<file path="config.mk">
export PLATFORM = asap7
export DESIGN_NAME = snake_dir_scheduler
export DESIGN_NICKNAME = d
export VERILOG_FILES = /design/src/rtl/snake_dir_scheduler.sv
export SDC_FILE = /design/constraint.sdc
export NUM_CORES = 1
export LEC_CHECK = 0
export ABC_AREA = 1
export BUFFER_PORTS_ARGS = -buffer_cell BUFx2_ASAP7_75t_R
export CAP_MARGIN = 25
export CORE_MARGIN = 1.2
export CORE_UTILIZATION = 45
export CORNER = WC
export DETAILED_ROUTE_END_ITERATION = 7
export PLACE_DENSITY_LB_ADDON = 0.05
export SLEW_MARGIN = 20
export SYNTH_ARGS = -nofsm -noshare
export SYNTH_HDL_FRONTEND = slang
export SYNTH_SLANG_ARGS = --single-unit
</file>
<file path="constraint.sdc">
# times in ps, capacitances in fF
create_clock -name clk -period 414 [get_ports clk]
set_clock_uncertainty 15 [all_clocks]
set_input_delay 82.8 -clock clk [delete_from_list [all_inputs] [get_ports clk]]
set_output_delay 82.8 -clock clk [all_outputs]
set_load 2 [all_outputs]
</file>
<file path="src/rtl/snake_dir_scheduler.sv">
// -----------------------------------------------------------------------------
// snake_dir_scheduler
//
// Turns debounced direction-button pulses into snake heading changes.
// Simultaneous presses are arbitrated (up > down > left > right), the winner
// is buffered in a small FIFO, and at most one buffered request is applied
// per game tick. A pause toggle freezes the heading and flushes the FIFO.
//
// Optional feature macro: REVERSE_REJECT_EN
//   defined   -> a popped request that is the exact opposite of the current
//                heading is discarded and signalled on 'reject'.
//   undefined -> every popped request is applied; 'reject' stays 0.
//
// Ports
//   clk        in   1           system clock, posedge
//   reset_n    in   1           synchronous active-low reset
//   btn_pulse  in   4           debounced pulses: bit0 up, bit1 down,
//                               bit2 left, bit3 right
//   pause_req  in   1           pulse, toggles RUN/PAUSED
//   tick       in   1           game step strobe
//   dir        out  2           current heading (00 up, 01 down, 10 left,
//                               11 right)
//   dir_valid  out  1           pulse: dir was loaded from the FIFO
//   reject     out  1           pulse: popped request discarded as reversal
//   drop       out  1           pulse: request lost to collision / full FIFO
//   q_count    out  PTR_BITS+1  FIFO occupancy
//   paused     out  1           high while PAUSED
// -----------------------------------------------------------------------------
module snake_dir_scheduler #(
   parameter int         QUEUE_DEPTH = 4,
   parameter int         PTR_BITS    = 2,
   parameter logic [1:0] INIT_DIR    = 2'b11
) (
   input  logic                clk,
   input  logic                reset_n,
   input  logic [3:0]          btn_pulse,
   input  logic                pause_req,
   input  logic                tick,
   output logic [1:0]          dir,
   output logic                dir_valid,
   output logic                reject,
   output logic                drop,
   output logic [PTR_BITS:0]   q_count,
   output logic                paused
);

   localparam logic [PTR_BITS:0]   DEPTH_C   = (PTR_BITS+1)'(QUEUE_DEPTH);
   localparam logic [PTR_BITS:0]   CNT_ONE_C = (PTR_BITS+1)'(1);
   localparam logic [PTR_BITS-1:0] PTR_ONE_C = PTR_BITS'(1);

   typedef enum logic [0:0] {
      ST_RUN    = 1'b0,
      ST_PAUSED = 1'b1
   } state_t;

`ifdef REVERSE_REJECT_EN
   // Opposite headings share the axis bit [1] and differ in the sense bit [0].
   function automatic logic is_opposite(input logic [1:0] a, input logic [1:0] b);
      return (a[1] == b[1]) && (a[0] != b[0]);
   endfunction
`endif

   // Registered state
   state_t              state_r;
   logic                paused_r;
   logic [1:0]          fifo_mem_r [QUEUE_DEPTH];
   logic [PTR_BITS-1:0] head_r;
   logic [PTR_BITS-1:0] tail_r;
   logic [PTR_BITS:0]   count_r;
   logic [1:0]          dir_r;
   logic                dir_valid_r;
   logic                reject_r;
   logic                drop_r;

   // Combinational decisions for the current cycle
   logic [1:0]          win_dir_s;
   logic                win_valid_s;
   logic                multi_s;
   logic                run_s;
   logic                full_s;
   logic                pop_s;
   logic                flush_s;
   logic                push_s;
   logic [1:0]          head_dir_s;
   logic                reject_s;
   logic                drop_s;

   // Fixed-priority arbitration of the button pulses.
   always_comb begin
      win_dir_s   = 2'b00;
      win_valid_s = 1'b1;
      if (btn_pulse[0]) begin
         win_dir_s = 2'b00;
      end else if (btn_pulse[1]) begin
         win_dir_s = 2'b01;
      end else if (btn_pulse[2]) begin
         win_dir_s = 2'b10;
      end else if (btn_pulse[3]) begin
         win_dir_s = 2'b11;
      end else begin
         win_dir_s   = 2'b00;
         win_valid_s = 1'b0;
      end
   end

   // Clearing the lowest set bit leaves a nonzero value only if two or more
   // buttons fired together.
   assign multi_s = ((btn_pulse & (btn_pulse - 4'd1)) != 4'd0);

   // Pop/push/flush qualification and pulse causes.
   always_comb begin
      run_s      = (state_r == ST_RUN);
      full_s     = (count_r == DEPTH_C);
      pop_s      = run_s && tick && (count_r != '0);
      // Entering PAUSED flushes the FIFO; a same-cycle enqueue is swallowed
      // silently rather than reported as a drop.
      flush_s    = run_s && pause_req;
      push_s     = win_valid_s && !flush_s && (!full_s || pop_s);
      head_dir_s = fifo_mem_r[head_r];
`ifdef REVERSE_REJECT_EN
      reject_s   = pop_s && is_opposite(head_dir_s, dir_r);
`else
      reject_s   = 1'b0;
`endif
      drop_s     = multi_s || (win_valid_s && !flush_s && full_s && !pop_s);
   end

   // RUN/PAUSED state machine with registered paused flag.
   always_ff @(posedge clk) begin
      if (!reset_n) begin
         state_r  <= ST_RUN;
         paused_r <= 1'b0;
      end else begin
         case (state_r)
            ST_RUN: begin
               if (pause_req) begin
                  state_r  <= ST_PAUSED;
                  paused_r <= 1'b1;
               end
            end
            ST_PAUSED: begin
               if (pause_req) begin
                  state_r  <= ST_RUN;
                  paused_r <= 1'b0;
               end
            end
            default: begin
               state_r  <= ST_RUN;
               paused_r <= 1'b0;
            end
         endcase
      end
   end

   // FIFO pointers and occupancy; pointers wrap naturally at QUEUE_DEPTH.
   always_ff @(posedge clk) begin
      if (!reset_n) begin
         head_r  <= '0;
         tail_r  <= '0;
         count_r <= '0;
      end else if (flush_s) begin
         head_r  <= '0;
         tail_r  <= '0;
         count_r <= '0;
      end else begin
         if (push_s) begin
            tail_r <= tail_r + PTR_ONE_C;
         end
         if (pop_s) begin
            head_r <= head_r + PTR_ONE_C;
         end
         case ({push_s, pop_s})
            2'b10:   count_r <= count_r + CNT_ONE_C;
            2'b01:   count_r <= count_r - CNT_ONE_C;
            default: count_r <= count_r;
         endcase
      end
   end

   // FIFO storage; contents are don't-care until written, so no reset.
   always_ff @(posedge clk) begin
      if (push_s) begin
         fifo_mem_r[tail_r] <= win_dir_s;
      end
   end

   // Heading register and single-cycle event pulses.
   always_ff @(posedge clk) begin
      if (!reset_n) begin
         dir_r       <= INIT_DIR;
         dir_valid_r <= 1'b0;
         reject_r    <= 1'b0;
         drop_r      <= 1'b0;
      end else begin
         dir_valid_r <= pop_s && !reject_s;
         reject_r    <= reject_s;
         drop_r      <= drop_s;
         if (pop_s && !reject_s) begin
            dir_r <= head_dir_s;
         end
      end
   end

   assign dir       = dir_r;
   assign dir_valid = dir_valid_r;
   assign reject    = reject_r;
   assign drop      = drop_r;
   assign q_count   = count_r;
   assign paused    = paused_r;

endmodule
</file>
# Word-level counts from Yosys, hierarchy flattened
# Memories as Yosys holds them, arrays and structs flattened. A register that Yosys moved wholly into a read port is not among the register bits.
# Index checks and enable logic that the tools add are counted.
totals:
  romBits: 0
  word_cells: 56
  mem_bits_rw: 8
  reg_bits: 11
  latchBits: 0
  out_inout_bits: 9
  memories: 1
memory_table:
  columns: ["name", "depth", "word_bits", "read_ports", "rd_ports_with_merged_regs", "write_ports", "line", "text"]
  rows:
  - ["fifo_mem_r", 4, 2, 1, 1, 1, "66", "logic [1:0] fifo_mem_r [QUEUE_DEPTH];"]
classes:
  multipliers: 0
  magnitude_cmp: 0
  n_addsub: 5
  eq_ne: 5
  bitwise: 3
  n_div: 0
  mux: 17
  n_reduce_logical: 18
  n_shift: 0
op_table:
  columns: ["operator", "count"]
  rows:
  - ["$mux 1", 10]
  - ["$mux 2", 4]
  - ["$logic_and 1x1->1", 7]
  - ["$pmux 3 s2", 1]
  - ["$add 2x1->2 const B", 2]
  - ["$and 4x4->4", 1]
  - ["$logic_not 1->1", 4]
  - ["$ne 2x2->1 const B", 2]
  - ["$pmux 1 s2", 2]
  - ["$reduce_bool 4->1", 1]
  - ["$sub 4x1->4 const B", 1]
  - ["$add 3x1->3 const B", 1]
  - ["$eq 3x3->1 const B", 1]
  - ["$reduce_bool 3->1", 1]
  - ["$sub 3x1->3 const B", 1]
  - ["$eq 2x1->1 const B", 1]
  - ["$eq 2x2->1 const B", 1]
  - ["$logic_or 1x1->1", 2]
  - ["$not 1->1", 2]
  - ["$reduce_and 2->1", 1]
  - ["$reduce_bool 2->1", 1]
  - ["$reduce_or 2->1", 1]

# Longest topological paths before layout
# Gate-level depths: netlist of the first run.
depth:
  word_depth: 8
  mapped_depth: 7
  depth_no_buf: 7

# Least setup slack after synthesis of the first run
# OpenSTA, ideal clock, no wires.
synth_path:
  kind: "register to register"
  start: "reg state_r"
  end: "reg tail_r[1]"
  arrival_time_ps: 317.8
  path_buffers: 0
  slack_ps: 52.1
  stages_incl_launch_ff: 8
  required_time_ps: 369.9
  synth_period_minus_slack_ps: 361.9
  path_cell_list: "DFFHQNx1 > AND2x4 > AOI21x1 > NAND2x2 > INVx5 > NAND2x2 > NAND2x1 > AND3x2"
synth_via:
  elab_chain_cells: 5
  elab_cells_between_ends: 9
  classes_between: "bitwise: 1; reduce/logical: 8"
synth_lines:
  columns: ["element", "line", "text"]
  rows:
  - ["start: declaration", "64", "state_t state_r;"]
  - ["start signal: assignment", "131", "state_r <= ST_RUN;"]
  - ["start signal: assignment", "137", "state_r <= ST_PAUSED;"]
  - ["start signal: assignment", "143", "state_r <= ST_RUN;"]
  - ["$not 1->1 (*)", null, null]
  - ["$logic_and 1x1->1, on equally long branches", "117, 114", null]
  - ["$logic_not 1->1 / $logic_and 1x1->1 (equally long branches)", "118, 114", null]
  - ["$logic_and 1x1->1 / $logic_or 1x1->1 (equally long branches)", "118", "push_s = win_valid_s && !flush_s && (!full_s || pop_s);"]
  - ["$logic_and 1x1->1", "118", null]
  - ["end signal: assignment", "167", "tail_r <= tail_r + PTR_ONE_C;"]
  - ["end: declaration", "68", "logic [PTR_BITS-1:0] tail_r;"]
# Mark *: on every way between the ends. The rest lies on a longest branch, timed or not.
# A chain may end at the register's enable or synchronous reset.

# Worst setup path after layout of the first run
# Same ends and word-level chain as after synthesis.

==> results of run 1 <==
[cell usage after synthesis]
library cell	count
AND2x2	2
AND2x4	2
AND3x2	1
AO21x1	14
AOI21x1	8
BUFx2	1
BUFx4f	1
DFFHQNx1	21
INVx1	22
INVx3	1
INVx4	1
INVx5	1
NAND2x1	13
NAND2x2	4
NAND3x1	3
NAND3x2	2
NOR2x1	12
NOR2x2	1
OA211x2	1
OA21x2	2
OAI21x1	17
OR2x2	1
OR3x1	6
TIELOx1	1
XOR2x2	1
[kinds of logic after synthesis]
| kind of cell | after synthesis |
|---|---|
| buffers and inverters | 27 |
| flip-flops | 21 |
| AND/OR/NAND/NOR | 47 |
| other | 1 |
| XOR/XNOR | 1 |
| AO/OA/AOI/OAI | 42 |
[area by class of cell]
class	instances	area, um^2
Multi-Input combinational cell	90	9.783
Timing Repair Buffer	17	1.239
Sequential cell	21	6.124
Fill cell	205	16.58
Clock buffer	4	0.2916
Tap cell	44	1.283
Tie cell	1	0.04374
Inverter	25	1.225
[worst reg2reg max path, stage by stage, from the launching register on]
cell and delay, ps:
DFFHQNx1 114, AND2x4 51, AOI21x1 44, NAND2x2 38
INVx5 26, NAND2x2 20, NAND2x1 18, AND3x2 42
[report_power, final]
group	leakage (uW)	switching (uW)	internal, uW
clock network	0.00377	14.1	7.67
registers	0.0590	4.03	56.2
logic	0.155	19.4	13.7
[state kept, by name (all words and copies together), names as in the netlist]
register and flops:
fifo_mem_r 8, q_count 3, dir 2, head_r 2, tail_r 2, dir_valid 1
drop 1, paused 1, state_r 1
[routing by layer]
metal / routed length, um / vias up
M7: 0 / -
M6: 0 / 0
M5: 9 / 0
M4: 15 / 11
M3: 122 / 38
M2: 122 / 602
M1: - / 478
[metrics by stage]
stage,power (uW),hold WS (ps)
after CTS,116.1,19.33
after floorplan,89.71,72.77
final,115.4,20.84
after detailed placement,95.73,80.84
after global placement,95.38,78.27
after global routing,119.8,17.32
[final timing paths]
kind	from	end	slack (ps)	cells past startpoint
worst max-delay path	state_r$_SDFF_PN0_	tail_r[1]$_SDFFE_PP0P_	28	7
worst max register to register	state_r$_SDFF_PN0_	tail_r[1]$_SDFFE_PP0P_	28	7
worst min register to register	fifo_mem_r[0][1]$_DFFE_PP_	fifo_mem_r[0][1]$_DFFE_PP_	79	3
worst min-delay path	reset_n	paused$_SDFFE_PN0P_	21	2
==> results.toml, run 1 <==
[sta]
fin_setup_tns_ps = 0
fin_crit_sh_pct = 93.22
fmax_mhz = 2591
period_minus_slack_ps = 385.9
slew_viol_final = 0
slew-limit-headroom_pct = 71.91
hold_violations = 0
worst_slew_pin_slew_ps = 89.90
setup_violations = 0
fin_ws_ps = 28.08
rsz0062_at_grt = "false"

[placement]
place_ws_ps = 31.82
placed_cell_area_um2 = 19.70
dpl.hpwl_um = 228.4
place_congestion = 0.4803
dp.cells = 198
io_buffer_count = 15

[yosys]
synthCells = 139
synth_compound_area_share_pct = 25.69
synth_top_cell_area_share_pct = 35.26
yosys.area_share.simple_pct = 29.72
synth_fa_ha_area_share_pct = 0
synth.area.top_cells = "DFFHQNx1 (35%), OAI21x1 (11%), AO21x1 (7.1%), NAND2x1 (6.5%), NOR2x1 (6.0%)"
synth_cell_types = 25
synth_area_leader_cell = "DFFHQNx1"
synth-seq-cells = 21
netlist_area_um2 = 17.37
syn_nets = 147
synth_area_per_cell_um2 = 0.1249
yosys_warnings = 1
synth_comb_area_leader = "simple AND/OR/NAND/NOR gates"
synthXorXnorAreaFrac_pct = 0.9236
seq_area_frac_synth_pct = 35.26

[power]
leakage_uw = 0.2180
p_per_area_nw_per_um2 = 5772
ir_drop_uv = 1708

[cts]
root_buffer = "BUFx2"
path_clk_slew_ps = 54
clk_latency_ps = 70
ctsHoldBuffers = 0
cts_htree_levels = 1
cts_tree = "built"
cts.sinks = 21
cts_buffers = 3
cts_setup_buffers = 0
clockBufferDepth = 2
ctsResizeCount = 0

[worst_setup_path]
cp_num_buf_inv = 1
slowest_delay_ps = 114
critPathKind = "reg2reg"
crit_slowest_cell = "DFFHQNx1"
critPathRequiredTime_ps = 450
crit_chain = "AND2x4 -> AOI21x1 -> NAND2x2 -> INVx5 -> NAND2x2 -> NAND2x1 -> AND3x2"
cp.arrival_ps = 422
cp-start-kind = "flop"
cp-end-kind = "flop"
cpMostUsedCell = "NAND2x2"
critPathMaxFanout = 5
cp_top_family = "simple AND/OR/NAND/NOR gates"

[cells_and_area]
final_cell_mix = "INVx1 (22), BUFx2 (21), DFFHQNx1 (21)"
layout_commonest_cell = "INVx1"
utilization_pct = 54.67
final_area_um2 = 19.99
n_antenna_cell = 0
drive_above_1_share_pct = 25.95
area_delta_synth_final_pct = 15.11
nets = 167
finalNonFillerCells = 202

[global_routing]
first_global_vias = 1119
grt_start_max_net_pins = 12
m3_usage_pct = 8.817
grtUsagem2_pct = 10.97
track_usage_pct = 4.711
top_usage_layer = "M2"
overflow = 0
grt_pass1_wl_um = 470
grtUsagem4_pct = 1.634

[drt]
viasPerCell = 5.589
drtIter0Drc = 13
vias = 1129
firstDrtPassIters = 2
wirelength_um = 270
wl_per_cell_um = 1.337
drc_errors = 0
ant_nets = 0

[flow_run]
drv_cap = 0

[die]
start_util_pct = 47.49
die_y_um = 8.611
core_um2 = 36.57
num_rows = 22
ioPinCount = 17
fp.dieW_um = 8.611
die_area_um2 = 74.15

[run_status]
outcome = "finished clean"

[worst_hold_path]
hp-class = "in2reg"
Note: power is estimated with default switching activity, not from simulation.
==> inputs of run 2 (changes only) <==
PLACE_DENSITY_LB_ADDON = 0.3   (was 0.05)
==> run 2 against run 1 <==
- maximum frequency fell by 0.68%
- register-to-register slack got worse by 3 ps
- final cell count fell by 0.50%
- utilization rose by 0.16 points
- first-iteration DRC count rose by 120%
- via count fell by 2.9%
- die area did not move
- largest cell class unchanged
- highest routed layer unchanged
==> results.toml, run 2 (same netlist as run 1, synthesis figures left out) <==
[placement]
place_congestion = 0.4782
placed_cell_area_um2 = 19.62
dp.cells = 197
dpl.hpwl_um = 220.9
io_buffer_count = 15

[die]
ioPinCount = 17
die_area_um2 = 74.15
core_um2 = 36.57
start_util_pct = 47.49
die_y_um = 8.611
fp.dieW_um = 8.611
num_rows = 22

[sta]
fin_crit_sh_pct = 93.85
rsz0062_at_grt = "false"
hold_violations = 0
fmax_mhz = 2574
setup_violations = 0
worst_slew_pin_slew_ps = 123.9
slew-limit-headroom_pct = 61.29
period_minus_slack_ps = 388.5
slew_viol_final = 0
fin_setup_tns_ps = 0

[drt]
ant_nets = 0
viasPerCell = 5.453
m4_length_um = 20
firstDrtPassIters = 2
m2_length_um = 108
wl_per_cell_um = 1.303
routed-wl-m3_um = 125
vias = 1096
drc_errors = 0
drtIter0Drc = 29
wirelength_um = 262

[cells_and_area]
nets = 166
n_antenna_cell = 0
top_register = "fifo_mem_r"
drive_above_1_share_pct = 25.48
final_area_um2 = 20.05
final_cell_mix = "INVx1 (22), DFFHQNx1 (21), BUFx2 (19)"
area_delta_synth_final_pct = 15.45
layout_commonest_cell = "INVx1"
finalNonFillerCells = 201
largest_reg_flops = 8

[worst_setup_path]
critPathKind = "reg2reg"
cp.arrival_ps = 431
cp-end-kind = "flop"
cp-start-kind = "flop"
r2r_end = "tail_r[1]$_SDFFE_PP0P_"
rrSetupSlack_ps = 25
reg2reg_from = "state_r$_SDFF_PN0_"
critPathMaxFanout = 5
rr_worst_depth = 7
critPathRequiredTime_ps = 456

[global_routing]
grt_start_max_net_pins = 13
track_usage_pct = 4.681
first_global_vias = 1109
grt_pass1_wl_um = 465
overflow = 0

[cts]
clk_latency_ps = 71
cts_setup_buffers = 0
ctsResizeCount = 0
path_clk_slew_ps = 59
root_buffer = "BUFx2"
cts_tree = "built"
cts.sinks = 21
ctsHoldBuffers = 0
cts_htree_levels = 1
clockBufferDepth = 2
cts_buffers = 3

[worst_hold_path]
hold_path_end = "state_r$_SDFF_PN0_"
hp-class = "in2reg"
hp-start = "reset_n"
hold_path_depth = 2

[run_status]
outcome = "finished clean"

[power]
fin_total_pwr_uw = 121.7
ir_drop_uv = 1875
leakage_uw = 0.2200
p_per_area_nw_per_um2 = 6071

[flow_run]
drv_cap = 0
run 2: layout make-up:
class                      instances  area [um^2]
sequential                        21        6.124
multi-input combinational         90        9.783
fill                             218        16.52
timing repair buffer              16        1.166
clock buffer                       4       0.4228
tie                                1      0.04374
inverter                          25        1.225
tap                               44        1.283
run 2: where the power goes:
part	switching (uW)	total [uW]	internal, uW
clock network	14.8	28.6	13.8
registers	3.89	60.2	56.2
logic	19.3	32.9	13.5
total	38.0	122	83.5
run 2: worst max-delay path by stage:
stage | end | cells past startpoint | from
floorplan | tail_r[1]$_SDFFE_PP0P_ | 7 | state_r$_SDFF_PN0_
global placement | tail_r[1]$_SDFFE_PP0P_ | 8 | pause_req
detailed placement | tail_r[1]$_SDFFE_PP0P_ | 8 | pause_req
CTS | tail_r[1]$_SDFFE_PP0P_ | 7 | state_r$_SDFF_PN0_
global route | tail_r[1]$_SDFFE_PP0P_ | 7 | state_r$_SDFF_PN0_
finish | tail_r[1]$_SDFFE_PP0P_ | 7 | state_r$_SDFF_PN0_
run 2: per-stage QoR:
stage | util, % | hold WS, ps | worst slack (ps)
after floorplan | - | 72.77 | 52.05
after global placement | 53.67 | 78.76 | 30.53
after detailed placement | 53.67 | 77.99 | 27.90
after CTS | 54.82 | 15.09 | 27.38
after global routing | 54.82 | 13.01 | 14.50
final | 54.82 | 16.92 | 25.45
run 2: layer usage:
layer  part of all wire (%)  up-vias  track usage (%)
M2                       41      559            10.10
M1                        -      476                -
M5                      3.1        0            1.531
M7                        0        -                0
M3                       48       50            9.319
M6                        0        0                0
M4                      7.6       11            1.743
run 2: critical path: stages (launching register included):
cell      delay [ps]
DFFHQNx1         114
AND2x4            51
AOI21x1           47
NAND2x2           39
INVx5             26
NAND2x2           21
NAND2x1           19
AND3x2            42
==> inputs of run 3 (changes only) <==
ABC_AREA = not set   (was 1)
==> run 3 against run 2 <==
- die area fell by 6.2%
- critical path depth fell by 2
- register-to-register slack got worse by 6 ps
- largest cell class unchanged
- sequential power rose by 9.6%
- wire length fell by 8.4%
- worst setup slack got worse by 6.1 ps
- synthesized cell count fell by 7.9%
- highest routed layer unchanged
==> results.toml, run 3 <==
[die]
core_um2 = 33.37
fp.dieW_um = 8.342
die_y_um = 8.342
num_rows = 21
ioPinCount = 17
start_util_pct = 47.62
die_area_um2 = 69.59

[cts]
ctsResizeCount = 0
cts_tree = "built"
root_buffer = "BUFx2"
cts_buffers = 3
ctsHoldBuffers = 0
path_clk_slew_ps = 57
clockBufferDepth = 2
cts_setup_buffers = 0
cts.sinks = 21
clk_latency_ps = 70
cts_htree_levels = 1

[yosys]
synthMostInstantiatedCell = "DFFHQNx1"
synth_area_leader_cell = "DFFHQNx1"
synth_cell_types = 27
synth_ff_type = "DFFHQNx1"
netlist_area_um2 = 15.89
seq_area_frac_synth_pct = 38.53
synth.area.top_cells = "DFFHQNx1 (39%), OA21x2 (8.3%), NAND2x1 (8.3%), AND2x2 (4.4%), NOR2x1 (4.4%)"
async_reset_ff_share_pct = 0
synth-seq-cells = 21
syn_nets = 136
netlist_top_cells_count = "DFFHQNx1 (21), INVx1 (15), NAND2x1 (15)"
synth_area_per_cell_um2 = 0.1242
synth_top_cell_area_share_pct = 38.53
synthCells = 128
yosys_warnings = 1

[power]
leakage_uw = 0.2115
power_frac_seq_pct = 55.5
p_comb_share_pct = 26.2
power_switching_uw = 33.37
swShare_pct = 28.06
fin_total_pwr_uw = 118.9
p_per_area_nw_per_um2 = 6479
ir_drop_uv = 3894
p_int_uw = 85.34
p_clk_share_pct = 18.3

[global_routing]
grt_start_max_net_pins = 12
grt_pass1_wl_um = 412
grtUsagem4_pct = 1.680
top_usage_layer = "M2"
track_usage_pct = 4.609
grtUsagem2_pct = 10.48
m3_usage_pct = 8.449
first_global_vias = 984
overflow = 0

[worst_setup_path]
cp.arrival_ps = 429
cp-start-kind = "flop"
crit_start = "state_r$_SDFF_PN0_"
reg2reg_from = "state_r$_SDFF_PN0_"
critPathRequiredTime_ps = 449
cp-end-kind = "flop"
cp-endpoint = "fifo_mem_r[3][1]$_DFFE_PP_"
critPathMaxFanout = 9
critPathKind = "reg2reg"
rrSetupSlack_ps = 19
r2r_end = "fifo_mem_r[3][1]$_DFFE_PP_"
rr_worst_depth = 5

[sta]
period_minus_slack_ps = 394.6
slew-limit-headroom_pct = 69.08
fin_setup_tns_ps = 0
slew_viol_final = 0
hold_violations = 0
rsz0062_at_grt = "false"
setup_violations = 0
fin_crit_sh_pct = 95.32
worst_slew_pin_slew_ps = 98.95
fmax_mhz = 2534

[cells_and_area]
top_register = "fifo_mem_r"
nets = 155
fillers = 186
drive_above_1_share_pct = 38.36
largest_reg_flops = 8
n_antenna_cell = 0
area_delta_synth_final_pct = 15.51
final_cell_mix = "BUFx2 (21), DFFHQNx1 (21), INVx1 (15), NAND2x1 (15), OA21x2 (13)"

[drt]
wirelength_um = 240
wl_per_cell_um = 1.277
vias = 1064
ant_nets = 0
viasPerCell = 5.660
drc_errors = 0
drtIter0Drc = 5
firstDrtPassIters = 2

[run_status]
outcome = "finished clean"

[placement]
place_congestion = 0.4662
dpl.hpwl_um = 193.1
io_buffer_count = 15

[worst_hold_path]
hp-class = "in2reg"
hp-start = "reset_n"

[flow_run]
drv_cap = 0
run 3: changes by cell type in the layout (fill, tap and decap cells not counted), moves of 3 or more:
cell | previous run | this run
NAND3x1 | 3 | 0
AO21x1 | 14 | 6
AND4x1 | 0 | 3
AND2x2 | 2 | 8
AOI21x1 | 8 | 2
OR4x1 | 0 | 4
INVx1 | 22 | 15
AND3x1 | 0 | 5
NOR2x1 | 12 | 8
OA21x2 | 2 | 13
OAI21x1 | 17 | 2
run 3: cell families after synthesis:
logic type	after synthesis	synth area share, %
AND/OR/NAND/NOR	55	32.39
other	1	0.2752
XOR/XNOR	2	2.018
flip-flops	21	38.53
AO/OA/AOI/OAI	29	19.63
adder cells (fa/ha/maj)	1	0.8257
buffers and inverters	19	6.330
run 3: worst min path at each step:
stage / endpoint / slack (ps) / depth (start not counted)
after floorplan: paused$_SDFFE_PN0P_ / 73 / 1
after global placement: fifo_mem_r[2][1]$_DFFE_PP_ / 83 / 2
after detailed placement: fifo_mem_r[1][0]$_DFFE_PP_ / 83 / 2
after CTS: state_r$_SDFF_PN0_ / 28 / 2
after global routing: state_r$_SDFF_PN0_ / 27 / 2
final: state_r$_SDFF_PN0_ / 27 / 2
run 3: layout make-up:
| type | instances | area, um^2 | area share, % |
|---|---|---|---|
| Timing Repair Buffer | 17 | 1.239 | 6.751 |
| Multi-Input combinational cell | 87 | 8.719 | 47.50 |
| Tie cell | 1 | 0.04374 | 0.2383 |
| Tap cell | 42 | 1.225 | 6.672 |
| Inverter | 16 | 0.7144 | 3.892 |
| Sequential cell | 21 | 6.124 | 33.36 |
| Clock buffer | 4 | 0.2916 | 1.589 |
run 3: through the flow:
stage / instances / hold WS [ps] / setup slack, ps / cell area (um^2) / utilization, %
3_5_place_dp: 184 / 83.16 / 18.98 / 18.06 / 54.13
5_1_grt: 188 / 26.52 / 7.798 / 18.36 / 55.00
4_1_cts: 188 / 28.15 / 20.33 / 18.36 / 55.00
6_report: 188 / 27.29 / 19.39 / 18.36 / 55.00
2_1_floorplan: 128 / 72.77 / 48.90 / 15.89 / -
3_3_place_gp: 184 / 83.28 / 22.87 / 18.06 / 54.13
run 3: critical path: stages, from the launching register on:
cell	delay [ps]
DFFHQNx1	114
NAND2x1	61
NAND2x2	37
OR4x2	89
NAND2x1	23
OA21x2	33
run 3: routing by layer:
| layer | vias to the layer above | part of all wire (%) | routed length (um) |
|---|---|---|---|
| M5 | 0 | 4.6 | 11 |
| M4 | 10 | 6.7 | 16 |
| M3 | 38 | 45 | 109 |
| M6 | 0 | 0 | 0 |
| M1 | 462 | - | - |
| M7 | - | 0 | 0 |
| M2 | 554 | 43 | 102 |
run 3: power groups by stage:
stage	registers (uW)	clock network, uW	logic (uW)
finish	66.0	21.7	31.2
global route	66.6	23.4	33.1
CTS	66.0	22.0	31.4
detailed placement	68.0	0	31.3
global placement	67.9	0	30.9
floorplan	66.9	0	27.3
